==> src/rtl/mac_result_writer_if.sv <==
// Capture-side bundle between the shared MAC bank (master) and a result writer (slave).
// Carries the capture handshake, packed lane accumulators, biases and the RAM base address.
interface mac_result_writer_if #(
  parameter int LANES  = 10,
  parameter int ACC_W  = 23,
  parameter int BIAS_W = 16,
  parameter int ADDR_W = 7
);
  logic                    cap_valid;
  logic                    cap_ready;
  logic [LANES*ACC_W-1:0]  mac_in;
  logic [LANES*BIAS_W-1:0] bias_in;
  logic [ADDR_W-1:0]       base_addr;

  modport master (
    output cap_valid,
    output mac_in,
    output bias_in,
    output base_addr,
    input  cap_ready
  );

  modport slave (
    input  cap_valid,
    input  mac_in,
    input  bias_in,
    input  base_addr,
    output cap_ready
  );
endinterface

==> src/rtl/mac_result_writer.sv <==
// Captures one layer's lane accumulators, then streams bias-add / round / ReLU / saturate
// results into the next layer's feature RAM, one lane per cycle.
module mac_result_writer #(
  parameter int LANES  = 10,
  parameter int ACC_W  = 23,
  parameter int BIAS_W = 16,
  parameter int OUT_W  = 16,
  parameter int SHIFT  = 7,
  parameter int RELU   = 1,
  parameter int ADDR_W = 7
) (
  input  logic               clk,
  input  logic               rst_n,
  mac_result_writer_if.slave cap,
  output logic               out_we,
  output logic [ADDR_W-1:0]  out_addr,
  output logic [OUT_W-1:0]   out_wdata,
  output logic               busy,
  output logic               done,
  output logic [7:0]         sat_cnt
);
  localparam int IDX_W = (LANES > 1) ? $clog2(LANES) : 1;
  localparam int S1_W  = ACC_W + 1;
  localparam int WIDE  = S1_W + OUT_W;
  localparam logic [IDX_W-1:0]       LAST_IDX = IDX_W'(LANES - 1);
  localparam logic signed [S1_W-1:0] ROUND    = S1_W'(1) << (SHIFT - 1);
  localparam logic signed [WIDE-1:0] OUT_MAX  = {{(WIDE-OUT_W+1){1'b0}}, {(OUT_W-1){1'b1}}};
  localparam logic signed [WIDE-1:0] OUT_MIN  = {{(WIDE-OUT_W+1){1'b1}}, {(OUT_W-1){1'b0}}};

  typedef enum logic [1:0] {IDLE, ISSUE, FLUSH, DONE} state_t;

  state_t state, state_nxt;
  logic   capture, issue, ready_int;

  logic [LANES*ACC_W-1:0]  mac_q;
  logic [LANES*BIAS_W-1:0] bias_q;
  logic [ADDR_W-1:0]       base_q;
  logic [IDX_W-1:0]        idx;

  logic                    s1_valid;
  logic signed [S1_W-1:0]  s1_sum;
  logic [IDX_W-1:0]        s1_lane;

  logic signed [ACC_W-1:0]  acc_k;
  logic signed [BIAS_W-1:0] bias_k;
  logic signed [S1_W-1:0]   s1_next;
  logic signed [S1_W-1:0]   shifted;
  logic signed [WIDE-1:0]   s2_wide;
  logic [OUT_W-1:0]         s2_data;
  logic                     s2_sat;

  assign cap.cap_ready = ready_int;

  // FLUSH leaves once stage 1 is empty: stage 2 drains on that same edge.
  always_comb begin
    state_nxt = state;
    ready_int = 1'b0;
    busy      = 1'b1;
    done      = 1'b0;
    capture   = 1'b0;
    issue     = 1'b0;
    case (state)
      IDLE: begin
        ready_int = 1'b1;
        busy      = 1'b0;
        if (cap.cap_valid) begin
          capture   = 1'b1;
          state_nxt = ISSUE;
        end
      end
      ISSUE: begin
        issue = 1'b1;
        if (idx == LAST_IDX) state_nxt = FLUSH;
      end
      FLUSH: begin
        if (!s1_valid) state_nxt = DONE;
      end
      DONE: begin
        done      = 1'b1;
        state_nxt = IDLE;
      end
      default: state_nxt = IDLE;
    endcase
  end

  always_comb begin
    acc_k   = mac_q[idx*ACC_W +: ACC_W];
    bias_k  = bias_q[idx*BIAS_W +: BIAS_W];
    s1_next = S1_W'(acc_k) + S1_W'(bias_k) + ROUND;
  end

  // Saturation is judged after ReLU, so a ReLU clamp never counts as a clip.
  always_comb begin
    shifted = s1_sum >>> SHIFT;
    s2_wide = WIDE'(shifted);
    if (RELU != 0 && s2_wide[WIDE-1]) s2_wide = '0;
    s2_sat  = 1'b0;
    s2_data = s2_wide[OUT_W-1:0];
    if (s2_wide > OUT_MAX) begin
      s2_sat  = 1'b1;
      s2_data = OUT_MAX[OUT_W-1:0];
    end else if (s2_wide < OUT_MIN) begin
      s2_sat  = 1'b1;
      s2_data = OUT_MIN[OUT_W-1:0];
    end
  end

  always_ff @(posedge clk) begin
    if (capture) begin
      mac_q  <= cap.mac_in;
      bias_q <= cap.bias_in;
      base_q <= cap.base_addr;
    end
  end

  always_ff @(posedge clk) begin
    if (!rst_n) begin
      state     <= IDLE;
      idx       <= '0;
      s1_valid  <= 1'b0;
      s1_sum    <= '0;
      s1_lane   <= '0;
      out_we    <= 1'b0;
      out_addr  <= '0;
      out_wdata <= '0;
      sat_cnt   <= '0;
    end else begin
      state <= state_nxt;
      if (capture)    idx <= '0;
      else if (issue) idx <= idx + IDX_W'(1);

      s1_valid <= issue;
      if (issue) begin
        s1_sum  <= s1_next;
        s1_lane <= idx;
      end

      out_we <= s1_valid;
      if (s1_valid) begin
        out_addr  <= base_q + ADDR_W'(s1_lane);
        out_wdata <= s2_data;
      end

      if (capture)                                       sat_cnt <= '0;
      else if (s1_valid && s2_sat && sat_cnt != 8'hFF)   sat_cnt <= sat_cnt + 8'd1;
    end
  end
endmodule

==> src/flat_wrapper.sv <==
// flat-port wrapper written by rule: the top's interface ports become plain ports
module mac_result_writer_flat 
#(
  parameter int LANES  = 10,
  parameter int ACC_W  = 23,
  parameter int BIAS_W = 16,
  parameter int OUT_W  = 16,
  parameter int SHIFT  = 7,
  parameter int RELU   = 1,
  parameter int ADDR_W = 7
)
  (clk, rst_n, out_we, out_addr, out_wdata, busy, done, sat_cnt, cap_cap_valid, cap_mac_in, cap_bias_in, cap_base_addr, cap_cap_ready);
  mac_result_writer_if #(.LANES(LANES), .ACC_W(ACC_W), .BIAS_W(BIAS_W), .ADDR_W(ADDR_W)) cap_i ();
  input  logic clk;
  input  logic rst_n;
  output logic out_we;
  output logic [ADDR_W-1:0] out_addr;
  output logic [OUT_W-1:0] out_wdata;
  output logic busy;
  output logic done;
  output logic [7:0] sat_cnt;
  input wire logic [$bits(cap_i.cap_valid)-1:0] cap_cap_valid;
  input wire logic [$bits(cap_i.mac_in)-1:0] cap_mac_in;
  input wire logic [$bits(cap_i.bias_in)-1:0] cap_bias_in;
  input wire logic [$bits(cap_i.base_addr)-1:0] cap_base_addr;
  output wire logic [$bits(cap_i.cap_ready)-1:0] cap_cap_ready;
  assign cap_i.cap_valid = cap_cap_valid;
  assign cap_i.mac_in = cap_mac_in;
  assign cap_i.bias_in = cap_bias_in;
  assign cap_i.base_addr = cap_base_addr;
  assign cap_cap_ready = cap_i.cap_ready;
  mac_result_writer #(.LANES(LANES), .ACC_W(ACC_W), .BIAS_W(BIAS_W), .OUT_W(OUT_W), .SHIFT(SHIFT), .RELU(RELU), .ADDR_W(ADDR_W)) u_core (.clk(clk), .rst_n(rst_n), .cap(cap_i), .out_we(out_we), .out_addr(out_addr), .out_wdata(out_wdata), .busy(busy), .done(done), .sat_cnt(sat_cnt));
endmodule
==> config.mk <==
export PLATFORM = asap7
export DESIGN_NAME = mac_result_writer_flat
export DESIGN_NICKNAME = d
export VERILOG_FILES = /design/src/rtl/mac_result_writer_if.sv /design/src/rtl/mac_result_writer.sv /design/src/flat_wrapper.sv
export SDC_FILE = /design/constraint.sdc
export NUM_CORES = 1
export LEC_CHECK = 0
export ABC_AREA = 1
export BUFFER_PORTS_ARGS = -buffer_cell BUFx3_ASAP7_75t_R
export CAP_MARGIN = 40
export CORE_AREA = 2.5 2.5 27.9 28.1
export CORNER = WC
export CTS_BUF_LIST = BUFx2_ASAP7_75t_R
export DETAILED_ROUTE_END_ITERATION = 10
export DIE_AREA = 0 0 30.4 30.6
export GPL_TIMING_DRIVEN = 0
export PLACE_DENSITY = 0.79
export SYNTH_ARGS = -nofsm -noshare
export SYNTH_HDL_FRONTEND = slang
export SYNTH_SLANG_ARGS = --single-unit
export TNS_END_PERCENT = 50
==> constraint.sdc <==
# times in ps, capacitances in fF
create_clock -name clk -period 830 [get_ports clk]
set_clock_uncertainty 20 [all_clocks]
set_input_delay 124.5 -clock clk [delete_from_list [all_inputs] [get_ports clk]]
set_output_delay 124.5 -clock clk [all_outputs]
set_load 3 [all_outputs]
-- Word level (Yosys, flattened, before mapping)
Cells that the tools add are included.
- flip-flop bits (word level): 464
- input bits: 400
- output and inout port bits: 35
- word-level logic and storage cells: 51
- add/sub/neg operators: 5
- multiply operators: 1
- $lt $le $gt $ge: 2
- equality and inequality tests: 8
- shift-type cells: 2
- mux-type cells: 15
- bitwise gates (word level): 1
- reductions and logical operators: 5
- operators by type and width (cell ; number):
    230-bit by 10-bit variable part select with 23-bit output ; 1
    160-bit by 9-bit variable part select with 16-bit output ; 1
    16-bit 2-to-1 mux ; 3
    23-bit by 16-bit adder with 24-bit output ; 1
    24-bit by 8-bit adder with 24-bit output (second input constant) ; 1
    17-bit by 16-bit < comparator with 1-bit output (second input constant) ; 1
    16-bit by 15-bit > comparator with 1-bit output (second input constant) ; 1
    4-bit by 5-bit multiplier with 9-bit output (second input constant) ; 1
    8-bit by 1-bit adder with 8-bit output (second input constant) ; 1
    1-bit 2-to-1 mux ; 8
    8-bit inequality test (second input constant) ; 1
    2-bit one-hot mux with 4 select lines ; 1
    7-bit by 4-bit adder with 7-bit output ; 1
    2-bit 2-to-1 mux ; 3
    4-bit by 1-bit adder with 4-bit output (second input constant) ; 1
    2-bit == test (second input constant) ; 2
    4-bit == test (second input constant) ; 1
    2-bit inequality test (second input constant) ; 2
    3-bit AND reduction ; 1
    2-bit by 1-bit == test with 1-bit output (second input constant) ; 1
    1-bit logical AND ; 2
    2-bit zero test ; 1
    2-bit by 1-bit inequality test with 1-bit output (second input constant) ; 1
    2-bit OR reduction ; 1
    1-bit inverter ; 1

-- Longest topological paths before layout
Gate-level depths: netlist of run 1.
- word-level depth: 6
- mapped depth: 20
- gate-level depth less buffers: 17

-- Least setup slack after synthesis of run 1
Ideal clock, no wire load.
- kind: flip-flop to flip-flop
- start: register u_core.idx[2]
- end: register u_core.s1_sum[12]
- data arrival time: 678.6 ps
- required time: 780.0 ps
- path slack: 101.5 ps
- stages on the path, launching flop included: 17
- path buffers: 2
- clock period less this slack: 728.5 ps
- cells stage by stage: DFFHQNx1 -> INVx2 -> BUFx3 -> BUFx2 -> OAI21x1 -> NOR2x1 -> NAND2x1 -> AOI21x1 -> NOR2x2 -> FAx1 -> INVx1 -> NAND3x1 -> NOR2x1 -> OAI21x1 -> OAI21x1 -> XOR2x2 -> AOI21x1
- longest elaborated chain between the ends: 4
- elaborated cells between the ends (all ways): 5
- RTL lines (item ; line ; source):
    from (decl) ; mac_result_writer.sv:38 ; logic [IDX_W-1:0] idx;
    from (signal assigned) ; mac_result_writer.sv:130 ; else if (issue) idx <= idx + IDX_W'(1);
    4-bit by 5-bit multiplier with 9-bit output ; mac_result_writer.sv:87 ; acc_k = mac_q[idx*ACC_W +: ACC_W];
    230-bit by 10-bit variable part select with 23-bit output ; mac_result_writer.sv:87 ;
    23-bit by 16-bit adder with 24-bit output * ; mac_result_writer.sv:89 ; s1_next = S1_W'(acc_k) + S1_W'(bias_k) + ROUND;
    24-bit by 8-bit adder with 24-bit output * ; mac_result_writer.sv:89 ;
    to (signal assigned) ; mac_result_writer.sv:134 ; s1_sum <= s1_next;
    to (decl) ; mac_result_writer.sv:41 ; logic signed [S1_W-1:0] s1_sum;
Mark *: on every way between the ends. The rest lies on a longest branch, timed or not.
A chain may end at the register's enable or synchronous reset.

-- Worst setup path after layout of run 1
- start: register u_core.idx[0]
- end: register u_core.s1_sum[18]
The elaborated chain is that of the path after synthesis.

==> results of run 1 <==
==> metrics by stage <==
step | area (µm²) | setup TNS, ps | util (%) | setup slack (ps) | instances
after floorplan | 351 | 0 | - | 101 | 2857
after global placement | 396 | -12.8 | 61.6 | -5.93 | 3526
after detailed placement | 396 | -38.8 | 61.6 | -13.4 | 3526
after CTS | 459 | 0 | 71.4 | 4.69 | 4396
after global routing | 493 | 0 | 76.7 | 0.914 | 4864
final | 493 | -9.58 | 76.7 | -2.72 | 4864
==> timing repair <==
item / 4_1_cts / 5_1_grt
hold buffers: 735 / 460
gates cloned: 0 / 0
setup buffers: 2 / 13
endpoints found under the hold margin: 399 / 166
endpoints found under the setup margin: 8 / 12
resized for setup: 0 / 11
pin swaps: 1 / 9
==> cells by family after synthesis <==
kind of cell / Yosys count / share of synthesized area (%)
flops: 456 / 37.9
compound gates: 940 / 27.2
other cells: 1 / 0.0125
simple gates: 939 / 24.5
xor+xnor: 29 / 1.33
buf+inv: 486 / 8.76
fa+ha+maj: 6 / 0.307
==> critical path, delay by kind of cell (launching register included) <==
kind / cells / cell delay (ps)
AOI/OAI and AO/OA: 5 / 175
and+or+nand+nor: 6 / 263
buffers and inverters: 5 / 202
DFF: 1 / 110
==> cell usage in the layout, fill, tap and decap left out, types with 23 or more instances in the layout <==
cell and n:
INVx2 27, BUFx3 453, OAI21x1 179, NOR2x1 581, XOR2x2 23, AND2x2 61, NAND2x1 171, AO21x1 499
DFFHQNx1 456, OA21x2 45, INVx1 293, BUFx2 1446, AOI21x1 191
==> power by group through the flow <==
stage                     combinational (mW)  sequential (mW)  clock (mW)
after global placement                 0.767            0.830           0
after global routing                    1.02            0.825       0.326
after CTS                              0.881            0.812       0.298
after floorplan                        0.648            0.816           0
final                                  0.989            0.821       0.318
after detailed placement               0.777            0.831           0
==> final timing paths <==
check                             end  slack [ps]  cells after the start         startpoint
hold / removal        u_core.s1_valid          13                      4              rst_n
setup / recovery    u_core.s1_sum[18]          -3                     16      u_core.idx[0]
setup reg to reg    u_core.s1_sum[18]          -3                     16      u_core.idx[0]
hold reg to reg   u_core.out_wdata[6]          68                      2  u_core.s1_sum[13]
==> routing by layer <==
metal	share of wire (%)	global-route usage (%)	up-vias
M6	0.15	0	10
M7	0.11	0	-
M1	-	-	12600
M5	9.4	8.46	26
M4	16	6.33	857
M2	27	29.9	18000
M3	48	32.1	3745
==> cell type report <==
class                   instances  share of cell area [%]
repair buffers               1643                    25.6
clock inverters                18                   0.213
clock buffers                 117                    1.73
inverters                     306                    2.79
plain buffers                 173                    3.33
well taps                     236                    1.40
multi-input cells            1914                    38.0
tie cells                       1                 0.00887
flip-flops and latches        456                    27.0
==> flip-flops by register name (all words and copies together) (netlist names) <==
| register | cells |
|---|---|
| u_core.base_q | 7 |
| u_core.bias_q | 160 |
| u_core.mac_q | 230 |
| u_core.idx | 4 |
| u_core.state | 2 |
| u_core.out_addr | 7 |
| u_core.s1_lane | 4 |
| u_core.s1_valid | 1 |
| u_core.out_wdata | 15 |
| u_core.out_we | 1 |
| u_core.s1_sum | 17 |
| u_core.sat_cnt | 8 |
==> impl_metrics.yaml, run 1 <==
global_route:
  grt_max_degree: 20
  grt_usage_pct: 15.7
  first_global_vias: 29800
  grt_pass1_wl_um: 17700
  overflow: 0
min_path:
  hp-class: "in2reg"
synth:
  syn_area_per_cell_um2: 0.123
  synth_most_common_cell: "NOR2x1"
  ys_warn_count: 1
  ys_seq_area_share_pct: 37.9
  syn_nets: 3261
  ys_types: 41
  synth_top_area_share_pct: 37.9
  synth_seq_cells: 456
  synth_top_area_cell: "DFFHQNx1"
  async_reset_ff_share_pct: 0
  synth_area_leaders: "DFFHQNx1, NOR2x1, AO21x1"
  syn-cell-area_um2: 351
  synth_cells: 2857
  ys_top_cells_by_count: "NOR2x1, AO21x1, DFFHQNx1, INVx1, AOI21x1"
  ys.flop_type: "DFFHQNx1"
status:
  status: "finished with violations"
  violations: "setup timing"
routing:
  wl_m4_um: 2220
  wl_um: 14100
  avgRoutedWirePerCell_um: 2.91
  drt-m2-wl_um: 3760
  drtPass1Iterations: 4
  viasPerCell: 7.25
  routed-wl-m3_um: 6800
  dr.first_iter.drc_count: 753
  drcViolationCount: 0
  dr_total_vias: 35300
  ant_nets: 0
floorplanning:
  die_area_um2: 930
  initial_core_util_pct: 54.6
  core-area_um2: 643
  io_pins: 435
  die-width_um: 30.4
  rows: 94
  die_h_um: 30.6
power:
  power.total_mw: 2.13
  p_comb_share_pct: 46.5
  p_leak_nw: 6120
  p_per_area_nw_per_um2: 4310
  swShare_pct: 38.7
  p_int_mw: 1.30
  p_sw_uw: 823
  seqPwrFrac_pct: 38.6
  clkPwrFrac_pct: 14.9
  ir_worst_vdd_mv: 1.63
sta:
  setup_violations: 4
  min_period_ps: 833
  max_slew.worst_pin.slew_ps: 158
  worst_slack_ps: -2.72
  max_freq_mhz: 1200
  timing.final.crit_share_pct: 100
  slew_violations: 0
  rsz0062_at_grt: "no"
  slew_headroom_pct: 50.6
  fin_hold_ws_ps: 12.7
  hold_viol: 0
cells_and_area:
  num_antenna_cells: 0
  multiInputGateArea_um2: 188
  drive_gt1_share_pct: 46.8
  seqCellArea_um2: 133
  final_nets: 4980
  syn_to_final_growth_pct: 40.4
  fill_cells: 2780
clock_network:
  cts-htree-levels: 3
  cts_buffer_depth: 3
  cts_buffers: 81
  cts_root_buf: "BUFx2"
  clock_sinks: 456
  clk_pin_slew_worst_paths_ps: 46
  clock_latency_ps: 194
  cts_tree: "built"
place:
  port_buffers: 433
  dp_hpwl_um: 9290
  routabilityCongestion: 0.640
worst_setup_path:
  worstSetupPathType: "reg2reg"
  crit_slowest_cell: "DFFHQNx1"
  cp-start-kind: "flip-flop"
  cp_max_fo: 10
  worstPathArrival_ps: 963
  cp.required_ps: 961
  end_kind: "flip-flop"
  critical_path.most_common_cell: "AOI21x1"
  worstPathCellList: "BUFx12, BUFx12f, BUFx12f, BUFx6f, OAI21x1, NAND3x1, AOI21x1, NAND2x1, INVx2, OAI21x1, NAND2x2, NOR2x2, AND3x1, AOI21x1, OR2x2, AOI21x1"
  critPathMaxStageDelay_ps: 110
flow_run:
  cap_viol_max_count: 0
Power figures use the tool's default switching activity.
==> run 2, diff against run 1 <==
Clock period 830 ps to 770 ps, I/O delays scaled along.
==> run 2 against run 1 <==
  * The flow still finishes with violations (setup timing)
  * Largest cell class unchanged
  * First-iteration DRC count decreased by 3.7%
  * Wire length increased by 4.8%
  * Flip-flop and latch count unchanged
==> impl_metrics.yaml, run 2 (synthesis gave the netlist of run 1 again) <==
cells_and_area:
  top_register: "u_core.mac_q"
  final_common_cell: "BUFx2"
  fill_cells: 2566
  num_antenna_cells: 0
  utilization_pct: 79.0
  mostFrequentLayoutCells: "BUFx2, NOR2x1, AO21x1"
  syn_to_final_growth_pct: 44.5
  largest_reg_flops: 230
  reg_top3: "u_core.mac_q (230), u_core.bias_q (160), u_core.s1_sum (17)"
  final_nets: 5138
  drive_gt1_share_pct: 48.8
sta:
  max_slew.worst_pin.slew_ps: 138
  slew_violations: 0
  max_freq_mhz: 1230
  fin_setup_tns_ps: -316
  timing.final.crit_share_pct: 105
  rsz0062_at_grt: "yes"
  slew_headroom_pct: 56.7
  hold_viol: 0
  worst_slack_ps: -39.8
  min_period_ps: 810
  setup_violations: 14
worst_setup_path:
  worstPathArrival_ps: 943
  worstSetupPathType: "reg2reg"
  crit_slowest_cell: "DFFHQNx1"
  cp_max_fo: 10
  ff2ff_path_depth: 18
  ff2ff_setup_slack_ps: -40
  critPathMaxStageDelay_ps: 110
  r2r_start: "u_core.idx[0]"
  end_kind: "flip-flop"
  cp-startpoint: "u_core.idx[0]"
  worstPathCellList: "BUFx12, BUFx12f, BUFx2, BUFx12f, AO21x1, AND2x2, INVx1, OAI21x1, INVx2, NOR2x2, OAI21x1, AND2x2, NAND2x2, OR2x2, OAI21x1, AND2x2, OAI21x1, AOI21x1"
  r2r_end: "u_core.s1_sum[16]"
  cp-start-kind: "flip-flop"
  cp.required_ps: 903
  worstSetupEndpoint: "u_core.s1_sum[16]"
  critical_path.most_common_cell: "OAI21x1"
place:
  routabilityCongestion: 0.640
  port_buffers: 433
  dp_hpwl_um: 9290
routing:
  drt-m2-wl_um: 3780
  wl_m4_um: 2410
  viasPerCell: 7.36
  avgRoutedWirePerCell_um: 2.95
  routed-wl-m3_um: 7130
  dr.first_iter.drc_count: 725
  wl_um: 14800
  dr_total_vias: 37000
  drcViolationCount: 0
  drtPass1Iterations: 4
  ant_nets: 0
clock_network:
  cts-htree-levels: 3
  cts_buffer_depth: 3
  cts_buffers: 81
  cts_root_buf: "BUFx2"
  cts_tree: "built"
  clock_sinks: 456
  clk_pin_slew_worst_paths_ps: 55
  clock_latency_ps: 199
global_route:
  first_global_vias: 30100
  grt_max_degree: 20
  grt_pass1_wl_um: 17900
  overflow: 0
  grt_usage_pct: 15.8
floorplanning:
  initial_core_util_pct: 54.6
  rows: 94
  die_h_um: 30.6
  io_pins: 435
  core-area_um2: 643
  die_area_um2: 930
  die-width_um: 30.4
min_path:
  hp-class: "in2reg"
power:
  ir_worst_vdd_mv: 1.77
  p_comb_share_pct: 47.6
  p_sw_uw: 914
  p_leak_nw: 6400
  seqPwrFrac_pct: 37.7
  swShare_pct: 38.8
  p_int_mw: 1.43
  clkPwrFrac_pct: 14.7
  p_per_area_nw_per_um2: 4640
status:
  status: "finished with violations"
  violations: "setup timing"
flow_run:
  cap_viol_max_count: 0
## run 2: changes by cell type in the layout (fill, tap and decap cells not counted), moves of 3 or more
| cell | previous run | this run |
|---|---|---|
| NOR2x2 | 11 | 14 |
| NAND2x1 | 171 | 166 |
| BUFx12f | 10 | 19 |
| BUFx6f | 13 | 21 |
| BUFx3 | 453 | 465 |
| BUFx2 | 1446 | 1576 |
| NOR2x1 | 581 | 578 |
| NAND2x2 | 19 | 24 |
## run 2: worst min-delay path by stage
stage,endpoint,slack [ps],from,depth (start not counted)
final,u_core.mac_q[11],6,cap_mac_in[11],5
after floorplan,u_core.sat_cnt[3],73,u_core.sat_cnt[3],2
after CTS,u_core.bias_q[71],-64,cap_bias_in[71],2
after global placement,u_core.sat_cnt[3],76,u_core.sat_cnt[3],2
after global routing,u_core.bias_q[3],-2,cap_bias_in[3],5
after detailed placement,u_core.sat_cnt[3],77,u_core.sat_cnt[3],2
## run 2: what timing repair did
| action | 4_1_cts | 5_1_grt |
|---|---|---|
| pin swaps | 39 | 44 |
| hold endpoints to repair | 403 | 243 |
| hold buffers | 741 | 552 |
| setup buffers | 37 | 33 |
| gates resized for setup | 37 | 14 |
| endpoints found under the setup margin | 17 | 15 |
## run 2: stage by stage
stage	std cells	setup slack [ps]	instance area, µm²	hold WS, ps	total power [mW]
after global routing	5022	-44.7	508	-2.42	2.39
after global placement	3526	-65.9	396	75.7	1.72
after CTS	4437	-7.92	464	-64.0	2.17
after floorplan	2857	41.5	351	72.7	1.58
final	5022	-39.8	508	5.73	2.35
after detailed placement	3526	-73.4	396	77.4	1.73
## run 2: worst max-delay path, delay by kind of cell, from the launching register on
family | cells | cell delay (ps)
buffers and inverters | 6 | 235
flip-flops | 1 | 110
AO/OA/AOI/OAI | 6 | 185
AND/OR/NAND/NOR | 6 | 214
## run 2: metal layers
metal	part of all wire, %	vias up	global-route usage, %
M2	26	18800	30.4
M6	0.081	6	0
M5	9.9	21	8.25
M1	-	12900	-
M3	48	4253	32.3
M7	0.068	-	0
M4	16	991	6.25
## run 2: layout make-up
class | count | area, µm² | share of cell area [%]
buffer | 178 | 18.4 | 3.62
tie | 1 | 0.0437 | 0.00862
sequential | 456 | 133 | 26.2
inverter | 306 | 13.8 | 2.72
timing repair buffer | 1796 | 138 | 27.2
clock buffer | 117 | 8.53 | 1.68
multi-input combinational | 1914 | 188 | 37.0
clock inverter | 18 | 1.05 | 0.207
tap | 236 | 6.88 | 1.36
## run 2: power by group through the flow
stage | sequential, mW | combinational, mW | clock, mW
3_3_place_gp | 0.894 | 0.826 | 0
6_report | 0.887 | 1.12 | 0.346
5_1_grt | 0.890 | 1.15 | 0.355
4_1_cts | 0.875 | 0.969 | 0.321
2_1_floorplan | 0.880 | 0.698 | 0
3_5_place_dp | 0.896 | 0.837 | 0
==> run 3, diff against run 2 <==
Settings changed: CTS_CLUSTER_DIAMETER set to 8.
Clock period 770 ps to 1040 ps, I/O delays scaled along.
==> run 3 against run 2 <==
  * The run now ends clean
  * Sequential share of layout area up 2.5 points
  * Worst hold slack improved by 20 ps
  * Combinational power down 39%
  * Critical path depth unchanged
  * Die area did not move
  * Sequential power is 26% lower
  * Maximum frequency fell by 8.9%
  * Utilization is 6.9 points lower
  * Critical endpoint unchanged
  * Largest cell class unchanged
==> impl_metrics.yaml, run 3 (synthesis gave the netlist of run 1 again) <==
place:
  routabilityCongestion: 0.640
  dp_hpwl_um: 9290
  dp_cells: 3526
  port_buffers: 433
sta:
  hold_viol: 0
  max_freq_mhz: 1130
  setup_violations: 0
  slew_violations: 0
  rsz0062_at_grt: "no"
  max_slew.worst_pin.slew_ps: 133
  min_period_ps: 889
  fin_setup_tns_ps: 0
  timing.final.crit_share_pct: 85.4
  fin_hold_ws_ps: 25.3
  slew_headroom_pct: 58.5
min_path:
  hp-class: "in2reg"
global_route:
  grt_max_degree: 11
  overflow: 0
  first_global_vias: 28000
  grt_pass1_wl_um: 16900
  grt_usage_pct: 15.0
floorplanning:
  initial_core_util_pct: 54.6
  core-area_um2: 643
  die-width_um: 30.4
  io_pins: 435
  die_h_um: 30.6
  rows: 94
  die_area_um2: 930
power:
  p_leak_nw: 5680
  ir_worst_vdd_mv: 1.27
  p_per_area_nw_per_um2: 3420
  power.total_mw: 1.59
worst_setup_path:
  cp_max_fo: 10
  cp-start-kind: "flip-flop"
  cp.required_ps: 1167
  worstSetupPathType: "reg2reg"
  ff2ff_setup_slack_ps: 151
  worstPathArrival_ps: 1016
  end_kind: "flip-flop"
clock_network:
  hold_buffers: 439
  cts_setup_buffers: 0
  clock_sinks: 456
  cts_tree: "built"
  clock_latency_ps: 189
  cts_buffers: 82
  cts_root_buf: "BUFx2"
  cts-htree-levels: 3
  cts_resized: 0
  clk_pin_slew_worst_paths_ps: 50
  cts_buffer_depth: 3
cells_and_area:
  top_register: "u_core.mac_q"
  fill_cells: 3028
  num_antenna_cells: 0
  final_cells: 4456
  final_nets: 4573
  largest_reg_flops: 230
  final_common_cell: "BUFx2"
  reg_top3: "u_core.mac_q (230), u_core.bias_q (160), u_core.s1_sum (17)"
  mostFrequentLayoutCells: "BUFx2, NOR2x1, AO21x1"
  syn_to_final_growth_pct: 32.0
  drive_gt1_share_pct: 41.7
status:
  status: "complete, no violations"
routing:
  wl_um: 13100
  drtPass1Iterations: 4
  drcViolationCount: 0
  avgRoutedWirePerCell_um: 2.94
  dr_total_vias: 32500
  dr.first_iter.drc_count: 630
  viasPerCell: 7.29
  ant_nets: 0
flow_run:
  cap_viol_max_count: 0
[run 3: power by group]
group | total [mW] | leakage (nW) | switching [mW] | internal (mW)
sequential | 0.653 | 1360 | 0.0815 | 0.570
combinational | 0.683 | 4200 | 0.374 | 0.305
clock | 0.249 | 124 | 0.158 | 0.0910
[run 3: path summary, 6_finish.rpt]
path,start,to,depth (start not counted)
max,u_core.idx[0],u_core.s1_sum[16],18
min,cap_bias_in[149],u_core.bias_q[149],4
max reg2reg,u_core.idx[0],u_core.s1_sum[16],18
min reg2reg,u_core.s1_sum[13],u_core.out_wdata[6],2
[run 3: metrics by stage]
stage          worst slack [ps]  util [%]  area [µm²]
6_report                    151      72.1         464
5_1_grt                     137      72.1         464
4_1_cts                     180      68.1         438
3_5_place_dp                197      61.6         396
3_3_place_gp                204      61.6         396
2_1_floorplan               311         -         351
[run 3: layer usage]
layer / wire length [µm] / GRT usage [%]
M7: 10 / 0
M6: 12 / 0
M5: 1140 / 7.25
M4: 1930 / 6.14
M3: 6270 / 30.5
M2: 3710 / 29.3
[run 3: critical path: stages, from the launching register on]
cell,delay (ps)
DFFHQNx1,111
BUFx12f,49
INVx8,18
BUFx6f,37
BUFx2,84
NOR2x1,38
OAI21x1,32
AOI21x1,28
AOI21x1,45
NOR2x2,36
FAx1,103
INVx1,35
NAND3x1,27
NOR2x1,24
OAI21x1,22
OAI21x1,48
AND2x2,47
OAI21x1,16
AOI21x1,19
[run 3: final cells by class]
cell class,instances,area (µm²),share of cell area [%]
inverters,306,13.8,2.97
plain buffers,180,17.0,3.67
tie cells,1,0.0437,0.00944
well taps,236,6.88,1.48
clock buffers,119,8.68,1.87
repair buffers,1228,95.8,20.7
multi-input cells,1914,187,40.4
flip-flops and latches,456,133,28.7
clock inverters,16,0.948,0.204
